[config.mk]
export PLATFORM = ihp-sg13g2
export DESIGN_NAME = sic_dispatcher
export DESIGN_NICKNAME = d
export VERILOG_FILES = /design/src/rtl/sic_dispatcher_pkg.sv /design/src/rtl/sic_dispatch_fifo.sv /design/src/rtl/sic_dispatcher.sv
export SDC_FILE = /design/constraint.sdc
export NUM_CORES = 1
export LEC_CHECK = 0
export ABC_AREA = 0
export CELL_PAD_IN_SITES_DETAIL_PLACEMENT = 0
export CELL_PAD_IN_SITES_GLOBAL_PLACEMENT = 2
export CORE_AREA = 18 18 366 334
export CTS_CLUSTER_SIZE = 8
export DETAILED_ROUTE_END_ITERATION = 7
export DIE_AREA = 0 0 384 352
export DONT_BUFFER_PORTS = 1
export PLACE_DENSITY = 0.85
export SLEW_MARGIN = 20
export SYNTH_ARGS = -nofsm -noshare
export SYNTH_HDL_FRONTEND = slang
export SYNTH_SLANG_ARGS = --single-unit
[constraint.sdc]
create_clock -name clk -period 3.6 [get_ports clk]
set_input_delay 0.9 -clock clk [delete_from_list [all_inputs] [get_ports clk]]
set_output_delay 0.9 -clock clk [all_outputs]
set_load 0.1 [all_outputs]
[src/rtl/sic_dispatcher_pkg.sv]
`default_nettype none
// ============================================================================
//  Module      : sic_dispatcher_pkg
//  Description : Packet type and opcode constants shared by the SIC dispatcher.
//  Revision    : 1.0
// ============================================================================
package sic_dispatcher_pkg;

    localparam logic [5:0] OPC_SPECIAL = 6'h00;
    localparam logic [5:0] FUNCT_JR    = 6'h08;

    typedef struct packed {
        logic        valid;
        logic [3:0]  issue_id;
        logic [5:0]  opcode;
        logic [4:0]  rs;
        logic [4:0]  rt;
        logic [4:0]  rd;
        logic [4:0]  shamt;
        logic [5:0]  funct;
        logic [31:0] pc;
    } sic_packet_t;

    function automatic logic is_jr(input sic_packet_t pkt);
        return (pkt.opcode == OPC_SPECIAL) && (pkt.funct == FUNCT_JR);
    endfunction

endpackage
`default_nettype wire

[src/rtl/sic_dispatch_fifo.sv]
`default_nettype none
// ============================================================================
//  Module      : sic_dispatch_fifo
//  Description : Synchronous FIFO with flush; no bypass from push to pop.
//  Revision    : 1.0
// ============================================================================
module sic_dispatch_fifo #(
    parameter int  DEPTH = 4,
    parameter type T     = logic,
    localparam int AW    = $clog2(DEPTH),
    localparam int CW    = AW + 1
) (
    input  logic          clk,
    input  logic          rst,
    input  logic          i_push,
    input  T              i_push_data,
    input  logic          i_pop,
    output T              o_pop_data,
    input  logic          i_flush,
    output logic          o_full,
    output logic          o_empty,
    output logic [CW-1:0] o_count
);

    T              r_mem [DEPTH];
    logic [AW-1:0] r_wr_ptr;
    logic [AW-1:0] r_rd_ptr;
    logic [CW-1:0] r_count;
    logic          w_do_push;
    logic          w_do_pop;

    assign o_full     = (r_count == CW'(DEPTH));
    assign o_empty    = (r_count == '0);
    assign o_count    = r_count;
    assign o_pop_data = r_mem[r_rd_ptr];
    assign w_do_push  = i_push && !o_full;
    assign w_do_pop   = i_pop && !o_empty;

    always_ff @(posedge clk) begin
        if (rst || i_flush) begin
            r_wr_ptr <= '0;
            r_rd_ptr <= '0;
            r_count  <= '0;
        end else begin
            if (w_do_push) r_wr_ptr <= r_wr_ptr + 1'b1;
            if (w_do_pop)  r_rd_ptr <= r_rd_ptr + 1'b1;
            case ({w_do_push, w_do_pop})
                2'b10:   r_count <= r_count + CW'(1);
                2'b01:   r_count <= r_count - CW'(1);
                default: r_count <= r_count;
            endcase
        end
    end

    always_ff @(posedge clk) begin
        if (w_do_push && !i_flush) r_mem[r_wr_ptr] <= i_push_data;
    end

endmodule
`default_nettype wire

[src/rtl/sic_dispatcher.sv]
`default_nettype none
// ============================================================================
//  Module      : sic_dispatcher
//  Description : Buffers issued packets and hands each to one idle SIC in
//                round-robin order; stalls behind a JR until its redirect.
//  Revision    : 1.0
// ============================================================================
module sic_dispatcher
    import sic_dispatcher_pkg::*;
#(
    parameter int NUM_SIC  = 4,
    parameter int DEPTH    = 4,
    parameter int ID_WIDTH = 4
) (
    input  logic                               clk,
    input  logic                               rst,
    input  logic                               in_valid,
    output logic                               in_ready,
    input  sic_packet_t                        in_pkt,
    input  logic [NUM_SIC-1:0]                 sic_req,
    output sic_packet_t [NUM_SIC-1:0]          sic_pkt,
    input  logic [NUM_SIC-1:0]                 sic_redir_valid,
    input  logic [NUM_SIC-1:0][31:0]           sic_redir_pc,
    input  logic [NUM_SIC-1:0][ID_WIDTH-1:0]   sic_redir_id,
    output logic                               fe_redirect_valid,
    output logic [31:0]                        fe_redirect_pc,
    output logic                               jr_stall,
    output logic [$clog2(DEPTH):0]             occupancy
);

    localparam int SIC_W = (NUM_SIC > 1) ? $clog2(NUM_SIC) : 1;
    localparam int CW    = $clog2(DEPTH) + 1;

    logic                      w_fifo_full;
    logic                      w_fifo_empty;
    logic [CW-1:0]             w_count;
    sic_packet_t               w_head;
    sic_packet_t               w_disp_pkt;
    logic                      w_push;
    logic                      w_pop;
    logic                      w_flush_now;
    logic [31:0]               w_flush_pc;
    logic [NUM_SIC-1:0]        w_eligible;
    logic                      w_any_eligible;
    logic [SIC_W-1:0]          w_target;
    logic [SIC_W-1:0]          w_rr_next;

    logic [NUM_SIC-1:0]        r_req_q;
    logic [SIC_W-1:0]          r_rr_ptr;
    sic_packet_t [NUM_SIC-1:0] r_sic_pkt;
    logic                      r_jr_stall;
    logic [ID_WIDTH-1:0]       r_jr_id;
    logic                      r_fe_valid;
    logic [31:0]               r_fe_pc;

    // Scanning from the top down leaves the lowest matching SIC as the winner.
    always_comb begin
        w_flush_now = 1'b0;
        w_flush_pc  = '0;
        for (int k = NUM_SIC - 1; k >= 0; k--) begin
            if (r_jr_stall && sic_redir_valid[k] && (sic_redir_id[k] == r_jr_id)) begin
                w_flush_now = 1'b1;
                w_flush_pc  = sic_redir_pc[k];
            end
        end
    end

    // A SIC requesting for two cycles with no pending strobe is in WAIT_PACKET.
    for (genvar k = 0; k < NUM_SIC; k++) begin : g_elig
        assign w_eligible[k] = sic_req[k] && r_req_q[k] && !r_sic_pkt[k].valid;
    end

    always_comb begin
        w_any_eligible = 1'b0;
        w_target       = '0;
        for (int i = NUM_SIC - 1; i >= 0; i--) begin
            if (w_eligible[(int'(r_rr_ptr) + i) % NUM_SIC]) begin
                w_any_eligible = 1'b1;
                w_target       = SIC_W'((int'(r_rr_ptr) + i) % NUM_SIC);
            end
        end
    end

    assign w_rr_next = (w_target == SIC_W'(NUM_SIC - 1)) ? '0 : w_target + 1'b1;

    always_comb begin
        w_disp_pkt       = w_head;
        w_disp_pkt.valid = 1'b1;
    end

    assign in_ready = !w_fifo_full && !w_flush_now;
    assign w_push   = in_valid && in_ready;
    assign w_pop    = !w_fifo_empty && !r_jr_stall && !w_flush_now && w_any_eligible;

    sic_dispatch_fifo #(
        .DEPTH (DEPTH),
        .T     (sic_packet_t)
    ) u_fifo (
        .clk         (clk),
        .rst         (rst),
        .i_push      (w_push),
        .i_push_data (in_pkt),
        .i_pop       (w_pop),
        .o_pop_data  (w_head),
        .i_flush     (w_flush_now),
        .o_full      (w_fifo_full),
        .o_empty     (w_fifo_empty),
        .o_count     (w_count)
    );

    always_ff @(posedge clk) begin
        if (rst) begin
            r_req_q    <= '0;
            r_rr_ptr   <= '0;
            r_sic_pkt  <= '0;
            r_jr_stall <= 1'b0;
            r_jr_id    <= '0;
            r_fe_valid <= 1'b0;
            r_fe_pc    <= '0;
        end else begin
            r_req_q    <= sic_req;
            r_fe_valid <= w_flush_now;
            if (w_flush_now) begin
                r_fe_pc    <= w_flush_pc;
                r_jr_stall <= 1'b0;
            end
            for (int k = 0; k < NUM_SIC; k++) begin
                r_sic_pkt[k].valid <= 1'b0;
            end
            if (w_pop) begin
                r_sic_pkt[w_target] <= w_disp_pkt;
                r_rr_ptr            <= w_rr_next;
                if (is_jr(w_head)) begin
                    r_jr_stall <= 1'b1;
                    r_jr_id    <= ID_WIDTH'(w_head.issue_id);
                end
            end
        end
    end

    assign sic_pkt           = r_sic_pkt;
    assign jr_stall          = r_jr_stall;
    assign fe_redirect_valid = r_fe_valid;
    assign fe_redirect_pc    = r_fe_pc;
    assign occupancy         = w_count;

endmodule
`default_nettype wire

Word-level counts from Yosys, hierarchy flattened
Memories as Yosys holds them, arrays and structs flattened. A register that Yosys moved wholly into a read port is not among the register bits.
Index checks and enable logic that the tools add are counted.
{"block": "word_totals", "n_memories": 1, "out_inout_bits": 314, "ramBits": 276, "register_bits": 327, "word_cells": 155, "input_bits": 224}
{"memory": "u_fifo.r_mem", "depth": 4, "word_bits": 69, "rd": 1, "rd_ports_with_merged_regs": 1, "wr": 1, "line": "sic_dispatch_fifo.sv:25", "source": "T r_mem [DEPTH];"}
{"block": "op_classes", "reduce_logical": 43, "n_eq_ne": 9, "addsub": 8, "mux": 39, "order_cmp": 6, "n_bitwise": 4}
{"op": "276-bit bitwise mux", "n": 1}
{"op": "69-bit demux with 2-bit select", "n": 1}
{"op": "32-bit two-way mux", "n": 4}
{"op": "69-bit two-way mux", "n": 1}
{"op": "1-bit logical AND", "n": 26}
{"op": "1-bit two-way mux", "n": 20}
{"op": "4-bit == test", "n": 4}
{"op": "2-bit two-way mux", "n": 7}
{"op": "3-bit by 4-bit < comparator with 1-bit output (second input constant)", "n": 3}
{"op": "2-bit by 1-bit adder with 2-bit output (second input constant)", "n": 4}
{"op": "1-bit binary-select mux with 2-bit select", "n": 4}
{"op": "1-bit zero test", "n": 8}
{"op": "2-bit OR reduction", "n": 4}
{"op": "6-bit by 4-bit == test with 1-bit output (second input constant)", "n": 1}
{"op": "6-bit zero test", "n": 1}
{"op": "2-bit by 3-bit < comparator with 1-bit output (second input constant)", "n": 2}
{"op": "3-bit one-hot mux with 2 select lines", "n": 1}
{"op": "2-bit adder (second input constant)", "n": 2}
{"op": "2-bit == test (second input constant)", "n": 2}
{"op": "3-bit by 1-bit adder with 3-bit output (second input constant)", "n": 1}
{"op": "1-bit AND (first input constant)", "n": 3}
{"op": "3-bit == test (second input constant)", "n": 1}
{"op": "3-bit zero test", "n": 1}
{"op": "3-bit by 1-bit subtractor with 3-bit output (second input constant)", "n": 1}
{"op": "other kinds (6)", "n": 6}

Logic depth before layout (Yosys ltp)
Gate-level depths: netlist of the first run.
{"block": "depth", "ltp_word": 15, "depth_mapped": 12, "ltp_nobuf": 6}

Cells and area by module
From an unflattened synthesis of the first run, not the netlist that was laid out.
{"block": "hier_totals", "hier_cells": 2262, "area_unflattened_um2": 51592.4}
{"module": "sic_dispatcher", "seq_area_each_um2": 15676.4, "area_per_inst_um2": 28284.6, "instances": 1, "cells_per_inst": 1529}
{"module": "sic_dispatch_fifo", "seq_area_each_um2": 13961.8, "area_per_inst_um2": 23307.8, "instances": 1, "cells_per_inst": 733}

Worst setup path before layout of the first run
No wires, ideal clock.
{"block": "synth_timing", "kind": "input-to-output", "start": "input sic_redir_id[0] (netlist bit)", "end": "output in_ready", "n_path_buf": 1, "slack_ns": 0.749, "t_arrival_ns": 1.951, "path_stages": 6, "t_required_ns": 2.700, "cell_sequence": "xnor2_1 > and3_2 > a22oi_1 > buf_4 > nand2_1 > a21oi_1"}
{"block": "synth_via", "elab_chain_len": 5}
{"element": "start, declared", "line": "sic_dispatcher.sv:24", "source": "input logic [NUM_SIC-1:0][ID_WIDTH-1:0] sic_redir_id,"}
{"element": "4-bit == test", "line": "sic_dispatcher.sv:61", "source": "if (r_jr_stall && sic_redir_valid[k] && (sic_redir_id[k] == r_jr_id)) begin"}
{"element": "1-bit logical AND", "line": "sic_dispatcher.sv:61"}
{"element": "1-bit two-way mux", "line": "sic_dispatcher.sv:61"}
{"element": "1-bit zero test", "line": "sic_dispatcher.sv:91", "source": "assign in_ready = !w_fifo_full && !w_flush_now;"}
{"element": "1-bit logical AND", "line": "sic_dispatcher.sv:91"}
{"element": "end, declared", "line": "sic_dispatcher.sv:18", "source": "output logic in_ready,"}
No other way between the ends.

Worst setup path after layout of the first run
Ends and elaborated chain as after synthesis.

==> results of run 1 <==
-- report_power, final --
part | switching (mW) | total [mW] | internal (mW)
sequential | 1.63 | 13.1 | 11.5
combinational | 2.14 | 4.04 | 1.90
clock | 2.04 | 6.00 | 3.95
-- critical path, cell delays in order --
cell	delay (ps)
sg13g2_xnor2_1	80
sg13g2_and3_2	120
sg13g2_a22oi_1	260
sg13g2_nand2_1	100
sg13g2_a21oi_1	80
sg13g2_buf_1	370
-- worst paths after layout --
path / to / slack (ps) / cells past startpoint
worst max-delay path: in_ready / 790 / 6
worst min-delay path: u_fifo.r_mem[1][44] / 310 / 1
worst max register to register: sic_pkt[188] / 1080 / 10
worst min register to register: u_fifo.r_mem[1][44] / 310 / 1
-- kinds of logic after synthesis --
logic type | Yosys count | synth area share, %
other | 1 | 0.0143
and+or+nand+nor | 383 | 6.88
buffers and inverters | 275 | 6.54
AOI/OAI and AO/OA | 697 | 13.1
xor gates and xnor gates | 23 | 0.657
DFF | 601 | 58.0
muxes | 342 | 14.9
-- per-stage QoR --
step / power [mW] / instance area (sq um) / cells / hold WS (ps)
2_1_floorplan: 16.0 / 55100 / 2922 / 299
3_3_place_gp: 17.1 / 54500 / 2979 / 308
3_5_place_dp: 17.3 / 54500 / 2980 / 309
4_1_cts: 23.2 / 58900 / 3079 / 316
5_1_grt: 23.9 / 58900 / 3079 / 323
6_report: 23.2 / 58900 / 3079 / 314
-- final cells by class --
cell class                 count  area (sq um)  share of cell area, %
tie                          601          4360                   7.40
multi-input combinational   1445         18000                   30.6
timing repair buffer         325          2600                   4.42
clock inverter                 1          5.44                0.00924
inverter                       8          43.5                 0.0739
clock buffer                  98          4450                   7.54
sequential                   601         29400                   50.0
-- state kept, by name, indices dropped and copies added (netlist names), named ones only --
| signal | cells |
|---|---|
| jr_stall | 1 |
| u_fifo.r_mem | 272 |
| u_fifo.r_rd_ptr | 2 |
| fe_redirect_valid | 1 |
| u_fifo.r_wr_ptr | 2 |
| r_rr_ptr | 2 |
| r_jr_id | 4 |
| fe_redirect_pc | 32 |
| u_fifo.o_count | 3 |
| sic_pkt | 276 |
| r_req_q | 4 |
-- cell usage in the layout, fill, tap and decap left out, types with 12 or more instances in the layout --
cell type / Yosys / layout
sg13g2_xor2_1: 12 / 12
sg13g2_buf_1: 100 / 278
sg13g2_nand2_1: 44 / 44
sg13g2_nand3_1: 275 / 275
sg13g2_tiehi: 1 / 601
sg13g2_a221oi_1: 32 / 32
sg13g2_mux2_1: 274 / 274
sg13g2_a21oi_1: 286 / 286
sg13g2_buf_16: 3 / 98
sg13g2_mux4_1: 68 / 68
sg13g2_a21o_1: 35 / 35
sg13g2_dfrbpq_1: 601 / 601
sg13g2_buf_2: 72 / 33
sg13g2_o21ai_1: 341 / 341
-- per-layer routing --
metal | part of all wire (%) | global-route usage, % | vias to the layer above
Metal2 | 49 | 25.3 | 9230
Metal3 | 49 | 20.0 | 323
Metal4 | 2.3 | 0.271 | 2
Metal1 | - | - | 9940
Metal5 | 0.010 | 0 | -
==> impl.org, run 1 <==
** Drt
- Detailed routing placed a total of 2760 microns of wire on Metal4.
- Avg Vias per Cell :: 6.33
- Once detail routing completed, the nets flagged for antenna violations numbered 0.
- Pre-Repair DR Iteration Count :: 5
- Average detailed-routed wire length per instance :: 39.1 microns
- Total vias in the final route :: 19495
- Detailed router's first-iteration violation count :: 1030
- After detailed routing, the Metal3 layer carries 59200 microns of wire.
- Wire length on Metal2 :: 58500 microns
- For this run, design rule violations remaining after detail routing come to 0.
- Detailed Route WL :: 120000 microns

** Synthesis
- The cell count after synthesis came out at 2322.
- After synthesis the netlist holds a flip-flop and latch count of 601.
- YS warnings :: 1
- Most numerous cell types in the synthesized netlist :: sg13g2_dfrbpq_1, sg13g2_o21ai_1, sg13g2_a21oi_1, sg13g2_nand3_1, sg13g2_mux2_1
- The synthesized netlist contains 35 unique library cells.
- Most common flop cell mapped by yosys :: sg13g2_dfrbpq_1
- Yosys instantiated no cell more often than sg13g2_dfrbpq_1.
- After synthesis, the largest area contributor takes up 58.0% of total cell area.
- Leading cell types by total area after synthesis :: sg13g2_dfrbpq_1, sg13g2_mux2_1, sg13g2_o21ai_1, sg13g2_a21oi_1, sg13g2_mux4_1
- Mean instance size in the synthesized netlist :: 21.9 sq um
- The synthesized design spends more area on one cell type than any other, namely sg13g2_dfrbpq_1.
- Register area share after synthesis :: 58.0%
- After synthesis the cells add up to 50800 sq um.

** Floorplan
- Area of the core :: 109000 sq um
- Starting utilization of the core area :: 46.6%
- Io pins :: 538
- The die is 352 microns tall.
- The die covers 135000 sq um.
- Row generation in the floorplan step produced 83 rows.
- The floorplan step set the die width to 384 microns.
- Number of tap cells added at floorplan :: 0

** Timing
- Measured slew at the worst slew-check pin :: 776 ps
- Post-route clock period utilization :: 78.1%
- The routed design could run at a clock period as short as 2810 ps.
- Setup violations remaining at the end of the flow were counted as 0.
- Setup repair after global routing left no endpoint under its margin.
- Fin Setup TNS :: 0 ps
- Setup skew after layout :: 26.0 ps
- Final worst setup slack :: 789 ps
- Pins over their fanout limit :: 1
- The count of final hold-check violations came to 0.
- Final Max Tran Viols :: 0
- Worst max-slew margin expressed relative to the limit :: 69.1%
- For this run, the top clock speed supported by timing is 356 MHz.

** Setup path
- Critical Path Source Type :: input pin
- FF-to-FF Start :: sic_pkt[137]
- Launching element of the worst setup path :: sic_redir_id[0]
- The worst setup path is of the in -> out kind.
- Required time at the worst-slack endpoint :: 2700 ps
- In this run the worst path has a maximum fanout of 7.
- STA classifies the critical path endpoint as an output pin.
- Data arrives at the worst endpoint at 1910 ps.

** Clock tree
- Gates resized during post-CTS repair numbered 0.
- Clk root buf :: sg13g2_buf_16
- TritonCTS created 93 clock buffers.
- In this run the deepest clock path goes through 3 buffers.
- Hold repair after CTS inserted 0 buffers.
- The number of setup buffers added after CTS is 0.
- Clock latency of the later-clocked register in the worst-skew pair :: 350 ps
- TritonCTS built the clock tree.
- Number of H-tree levels :: 4
- Number of sinks handled by clock tree synthesis :: 601
- Clk pin slew, worst setup/hold paths :: 20 ps

** GRT
- Vias in the first global route :: 20265
- Maximum number of pins on one net before global-route repair :: 287
- The total overflow left after global routing is 0.
- Overall track demand over capacity in global routing :: 11.3%
- First-pass GRT wire length :: 171000 microns
- Initial antenna violation count :: 0

** Place
- The congestion estimate from routability-driven global placement came to 0.568.
- Setup slack after placement :: 566 ps
- Input and output buffers added on the ports amount to 0.
- HPWL after DPL :: 94800 microns

** Layout
- The post-route netlist has 5.00% of its cells at a drive strength greater than 1.
- The area growth from synthesis to layout is 16.0%.
- The net count of the finished layout is 3299.
- For this run, the share of the core covered by cells in the final layout is 54.0%.
- Fill cell instance count of the final layout :: 5698
- 0 antenna diodes ended up in the layout.

** Power
- Worst voltage drop across the vdd grid :: 4.90 mV
- Dividing total power by cell area gives a power density of 393 nW/um^2.
- Leakage power total :: 3490 nW

** Status
- Failing checks :: fanout limit
- Run status :: complete, but fails checks

** Job
- Number of maximum-capacitance constraint violations :: 0

** Worst hold path
- Startpoint of the lowest-slack hold path :: u_fifo.r_mem[1][44]
- In this run the worst hold path is classified as reg -> reg.
Power figures use the tool's default switching activity.
==> run 2, diff against run 1 <==
Settings changed: CORE_AREA 18 18 366 334 to 18 18 378 345, DIE_AREA 0 0 384 352 to 0 0 396 363, PLACE_DENSITY 0.85 to 0.8.
Clock period 3.6 ns to 2.8 ns, I/O delays scaled along.
==> run 2 against run 1 <==
  * The run still ends with fanout limit unresolved
  * Total power grew 28%
  * Largest power group unchanged
  * Clock power grew 28%
  * Highest routed layer unchanged
  * Count of clock-buffer cells in the layout unchanged
  * Combinational power up 30%
  * Routed wire length down 0.46%
  * Setup slack worse by 340 ps
  * Die area up 6.3%
==> impl.org, run 2 (same netlist as run 1, synthesis figures left out) <==
** Floorplan
- The total area inside the core boundary comes to 117000 sq um.
- The die is 363 microns tall.
- Number of tap cells added at floorplan :: 0
- Die extent in x :: 396 microns
- The floorplan has 86 rows.
- Io pins :: 538
- Starting utilization of the core area :: 43.5%
- Area of the die :: 144000 sq um

** Clock tree
- Post-cts sizing count :: 0
- Post-CTS setup-driven buffer insertion count :: 0
- CTS saw 601 sinks.
- Cts hold-fix bufs :: 0
- No sink is reached through more buffers than the 3 on the longest clock path.
- The later pin in the worst-skew pair is clocked with a latency of 340 ps.
- The clock tree synthesis step divided the H-tree into 4 levels.
- After clock tree synthesis, the clock-pin slew on the worst setup and hold paths is 20 ps.
- In this run the clock root is driven by a sg13g2_buf_16.
- TritonCTS built the clock tree.
- Inserted Clock Buffers :: 93

** Setup path
- In this run the critical register-to-register path is launched from r_jr_id[0].
- Critical path capture point type :: output pin
- Dominant delay contributor by cell family on the critical path :: buffers and inverters
- Walking the worst path, the cells encountered are xor2_1 > nor3_1 > a22oi_1 > buf_1 > nand2_1 > a21oi_1 > buf_2.
- Required time at the worst-slack endpoint :: 2100 ps
- Sum of buffers and inverters on the critical path :: 2
- For this run, the slowest stage of the critical path takes 240 ps.
- Reg-to-reg endpoint :: fe_redirect_pc[29]
- Crit path kind :: in -> out
- Number of cells traversed by the worst register-to-register path :: 11
- At the worst endpoint, the arrival time is 1650 ps.
- In this run the register-to-register setup slack is 660 ps.
- In this run the worst path has a maximum fanout of 7.
- The worst setup path is launched from an input pin.
- For this design, the slowest cell found on the critical path is sg13g2_buf_2.

** Drt
- For this run, design rule violations remaining after detail routing come to 0.
- Detailed routing placed a total of 58600 microns of wire on Metal3.
- Detailed Route WL :: 120000 microns
- The routed layout has 19691 vias.
- For this block, wires on Metal2 add up to 58700 microns.
- After detailed routing, the number of vias per cell comes to 6.38.
- The first detailed-routing pass ran for 5 iterations.
- After detailed routing, the average wire length per cell comes to 38.8 microns.
- Once detail routing completed, the nets flagged for antenna violations numbered 0.
- The routed design uses 2560 microns of Metal4 wire.
- For this block, the initial DRC count from the detailed router was 995.

** Job
- The tool flagged a number of max-cap violations equal to 0.

** Timing
- Number of hold violations in the final report :: 0
- Setup violations remaining at the end of the flow were counted as 0.
- Hold is met by 313 ps.
- Derived from the worst setup path, the maximum achievable clock frequency is 426 MHz.
- Fin Setup TNS :: 0 ps
- Unrepaired setup endpoints after global routing :: false
- Setup slack on the critical path of the routed design comes to 450 ps.
- Pins over their fanout limit :: 1
- Measured against its own limit, the worst slew margin works out to 77.1%.
- The total count of max-transition violations in the final report was 0.
- Setup skew after layout :: 8.46 ps
- At the pin with the least slew margin, the transition time is 574 ps.
- Final critical delay including setup and external delays :: 2350 ps
- Post-route clock period utilization :: 83.9%

** Layout
- Number of flip-flops in the largest register :: 276
- In the final design database the tool counted 3305 nets.
- Across the whole layout, storage elements account for 29400 sq um.
- In the layout the commonest cells are sg13g2_dfrbpq_1, sg13g2_tiehi, sg13g2_o21ai_1.
- Fill cells in the final layout number 6377.
- Compared with the post-synthesis result, the final layout area differs by 16.2%.
- Proportion of layout cells with a drive suffix above 1 :: 5.71%
- The number of antenna diodes in the final layout is 0.
- Summing all multi-input logic gate instances after layout gives 18000 sq um.

** GRT
- First-pass GRT wire length :: 172000 microns
- Overall track demand over capacity in global routing :: 10.6%
- The via count of the first global-routing pass was 20383.
- The initial antenna violation count is 0.
- Maximum number of pins on one net before global-route repair :: 287
- For this run the aggregate overflow at the end of global routing stands at 0.

** Status
- The run finished, with violations left.
- Failing checks :: fanout limit

** Place
- Input and output buffers added on the ports amount to 0.
- Prior to clock tree synthesis, the placed netlist has a worst setup slack of 273 ps.
- Global placer's final weighted congestion :: 0.584
- HPWL after DPL :: 93800 microns

** Worst hold path
- WHS Endpoint :: u_fifo.r_mem[1][36]
- The worst hold path begins at u_fifo.r_mem[1][36].
- Counting instances, the worst hold path has a depth of 1.
- The tightest min-delay check is of the reg -> reg type.

** Power
- Worst voltage drop across the vdd grid :: 12.4 mV
- The analysis attributes to cell leakage a power of 3970 nW.
- PwrDens :: 504 nW/um^2
- Design Power :: 29.8 mW
==> run 2: cell count changes in the layout (fill, tap and decap cells not counted), sizes merged <==
cell and change:
buf +6
==> run 2: area by class of cell <==
type	count	share of cell area (%)
multi-input cells	1445	30.5
clock buffers	98	7.53
flip-flops and latches	601	49.9
inverters	8	0.0738
repair buffers	331	4.61
tie cells	601	7.39
clock inverters	1	0.00922
==> run 2: how the worst max path moves through the flow <==
stage               depth (start not counted)  slack [ps]              from             endpoint
floorplan                                   6         350   sic_redir_id[0]             in_ready
global placement                            9         300  sic_redir_id[11]  u_fifo.r_mem[2][29]
detailed placement                          9         270  sic_redir_id[11]  u_fifo.r_mem[2][36]
CTS                                         7         490   sic_redir_id[8]             in_ready
global route                                7         400        r_jr_id[0]             in_ready
finish                                      7         450   sic_redir_id[8]             in_ready
==> run 2: metal layers <==
metal | vias to the layer above | GRT usage, % | part of all wire [%]
Metal5 | - | 0 | 0.030
Metal4 | 6 | 0.135 | 2.1
Metal3 | 347 | 18.5 | 49
Metal2 | 9380 | 24.2 | 49
Metal1 | 9958 | - | -
==> run 2: power by group <==
part           internal, mW  total [mW]  switching (mW)
Sequential             14.8        16.8            2.04
Clock                  5.08        7.69            2.61
Combinational          2.47        5.24            2.78
==> run 2: per-stage QoR <==
| step | instances | area [sq um] | utilization (%) |
|---|---|---|---|
| detailed placement | 2986 | 54600 | 46.7 |
| global route | 3085 | 59000 | 50.5 |
| finish | 3085 | 59000 | 50.5 |
| CTS | 3085 | 59000 | 50.5 |
| floorplan | 2922 | 55100 | - |
| global placement | 2986 | 54600 | 46.7 |
==> run 3, diff against run 2 <==
Settings changed: CORE_AREA 18 18 378 345 to 18 18 395 361, DIE_AREA 0 0 396 363 to 0 0 413 379, PLACE_DENSITY 0.8 to 0.77.
Clock period 2.8 ns to 2 ns, I/O delays scaled along.
==> run 3 against run 2 <==
  * The run still ends with fanout limit unresolved
  * Count of clock-buffer cells in the layout unchanged
  * Utilization down 2.3 points
  * Combinational power up 59%
  * Non-clock buffer count up 112
  * Global-route usage down 0.46 points
  * Register-to-register slack worse by 520 ps
==> impl.org, run 3 (same netlist as run 1, synthesis figures left out) <==
** Layout
- Proportion of layout cells with a drive suffix above 1 :: 9.67%
- After the last flow step, the layout net total stands at 3417.
- The register with the most flip-flops in the layout has 276 of them.
- Most common library cell in the layout ignoring fill and taps :: sg13g2_tiehi
- Once layout is done, the placed cells without fillers occupy 61800 sq um.
- Core utilization of the finished layout :: 48.2%
- Commonest cells after routing, fill and taps aside :: sg13g2_tiehi, sg13g2_dfrbpq_1, sg13g2_o21ai_1
- Area growth syn-to-layout :: 21.6%

** Job
- Number of maximum-capacitance constraint violations :: 0

** GRT
- The total overflow left after global routing is 0.
- The first global-routing pass estimated 178000 microns of wire.
- Overall track demand over capacity in global routing :: 10.1%
- Vias in the first global route :: 20687
- Entering global routing, the biggest net connects 287 pins.
- The initial antenna violation count was 4.

** Drt
- The count of nets left with antenna violations once routing finished came out at 0.
- After detailed routing, the average wire length per cell comes to 39.7 microns.
- Detailed router's first-iteration violation count :: 1061
- For this block, wires on Metal2 add up to 61400 microns.
- WL Metal4 :: 1710 microns
- Across all layers, the routed design uses 20060 vias.
- After detailed routing, the number of vias per cell comes to 6.26.
- Number of design rule violations left after detail routing :: 0
- Detailed Route WL :: 127000 microns
- Pre-Repair DR Iteration Count :: 4
- In the detailed route, the total length drawn on Metal3 is 63800 microns.

** Floorplan
- From left edge to right edge, the die measures 413 microns.
- Tap insertion was completed with 0 tapcells.
- The initial utilization of the core area, before any placement, comes to 39.7%.
- Area of the die :: 157000 sq um
- During I/O placement, the number of pins put on the boundary was 538.
- From bottom edge to top edge, the die measures 379 microns.
- In this run the core area contains 90 standard-cell rows.
- Area of the core :: 128000 sq um

** Power
- Summed over all cells, the static leakage comes to 4570 nW.
- Design Power :: 42.7 mW
- For this design the ratio of total power to cell area is 692 nW/um^2.
- VDD sags by at most 11.3 mV.

** Timing
- Dividing the final minimum period by the clock period gives 92.9%.
- Number of hold violations in the final report :: 0
- Maximum operating frequency :: 538 MHz
- Final Max Tran Viols :: 0
- Setup skew after layout :: 85.1 ps
- Unrepaired setup endpoints after global routing :: false
- Subtracting the final worst setup slack from the clock period gives 1860 ps.
- Measured against its own limit, the worst slew margin works out to 78.1%.
- Setup violations remaining at the end of the flow were counted as 0.
- The number of max-fanout violations in the final report is 1.
- At the pin with the least slew margin, the transition time is 548 ps.

** Clock tree
- After clock tree synthesis, the clock-pin slew on the worst setup and hold paths is 30 ps.
- Inserted Clock Buffers :: 93
- TritonCTS built the clock tree.
- Number of buffers on the longest clock path :: 3
- The tree is rooted in a sg13g2_buf_16.
- The H-tree generated during clock tree synthesis spans 4 levels.
- The tree built by TritonCTS fans out to 601 sinks.
- Clock latency of the later-clocked register in the worst-skew pair :: 390 ps

** Place
- Cell area after placement :: 56500 sq um
- HPWL after DPL :: 99700 microns
- Routability-driven placement finished with a final weighted congestion of 0.578.
- Number of buffers added on ports :: 0

** Status
- Run status :: complete, but fails checks
- Failing checks :: fanout limit

** Setup path
- Critical path capture point type :: flop
- By startpoint and endpoint, the worst setup path is classified as reg -> reg.
- Internal reg-to-reg setup slack :: 140 ps
- Of all nets on the critical path, the largest fanout is 8.
- Critical Path Source Type :: flop
- For the worst setup path, the data arrival time is 2050 ps.
- Required time at the worst-slack endpoint :: 2200 ps

** Worst hold path
- Worst hold path type :: in -> reg
==> run 3: critical path: stages, from the launching register on <==
cell             delay, ps
sg13g2_dfrbpq_1        340
sg13g2_buf_2           230
sg13g2_mux4_1          340
sg13g2_nor4_1          220
sg13g2_and4_1          300
sg13g2_buf_2           160
sg13g2_nand2b_1         90
sg13g2_a21oi_1          60
==> run 3: path summary, 6_finish.rpt <==
| path | from | cells after the start | endpoint |
|---|---|---|---|
| worst min-delay path | rst | 1 | sic_pkt[65] |
| worst min register to register | u_fifo.r_mem[1][15] | 1 | u_fifo.r_mem[1][15] |
| worst max register to register | flop | 7 | r_jr_id[2] |
| worst max-delay path | flop | 7 | r_jr_id[2] |
==> run 3: final cells by class <==
type,instances,area (sq um)
Tie cell,601,4360
Timing Repair Buffer,443,5380
Multi-Input combinational cell,1445,18000
Fill cell,7071,66300
Clock buffer,98,4450
Sequential cell,601,29400
Inverter,8,43.5
Clock inverter,1,5.44
Antenna cell,5,27.2
==> run 3: per-stage QoR <==
stage / TNS [ps] / setup slack, ps / hold slack (ps) / cells
6_report: 0 / 141 / 229 / 3202
5_1_grt: 0 / 3.70 / 1.16 / 3197
4_1_cts: 0 / 55.0 / 187 / 3152
3_5_place_dp: -549 / -96.8 / 310 / 3053
3_3_place_gp: -76.3 / -14.2 / 308 / 3050
2_1_floorplan: 0 / 221 / 299 / 2922
==> run 3: power by group <==
| group | internal, mW | switching, mW | total [mW] |
|---|---|---|---|
| Clock | 7.12 | 3.70 | 10.8 |
| Sequential | 20.7 | 2.84 | 23.6 |
| Combinational | 4.07 | 4.26 | 8.34 |
| Total | 31.9 | 10.8 | 42.7 |
==> run 3: timing repair <==
action | 4_1_cts | 5_1_grt
hold buffers | 0 | 43
resized for setup | 0 | 12
setup buffers | 0 | 2
setup endpoints to repair | 0 | 66
endpoints found under the hold margin | 0 | 108
==> run 3: per-layer routing <==
metal	global-route usage, %	share of wire [%]	vias up
Metal5	0	0.086	-
Metal4	0.0779	1.3	14
Metal3	18.4	50	315
Metal2	22.3	48	9536
Metal1	-	-	10195
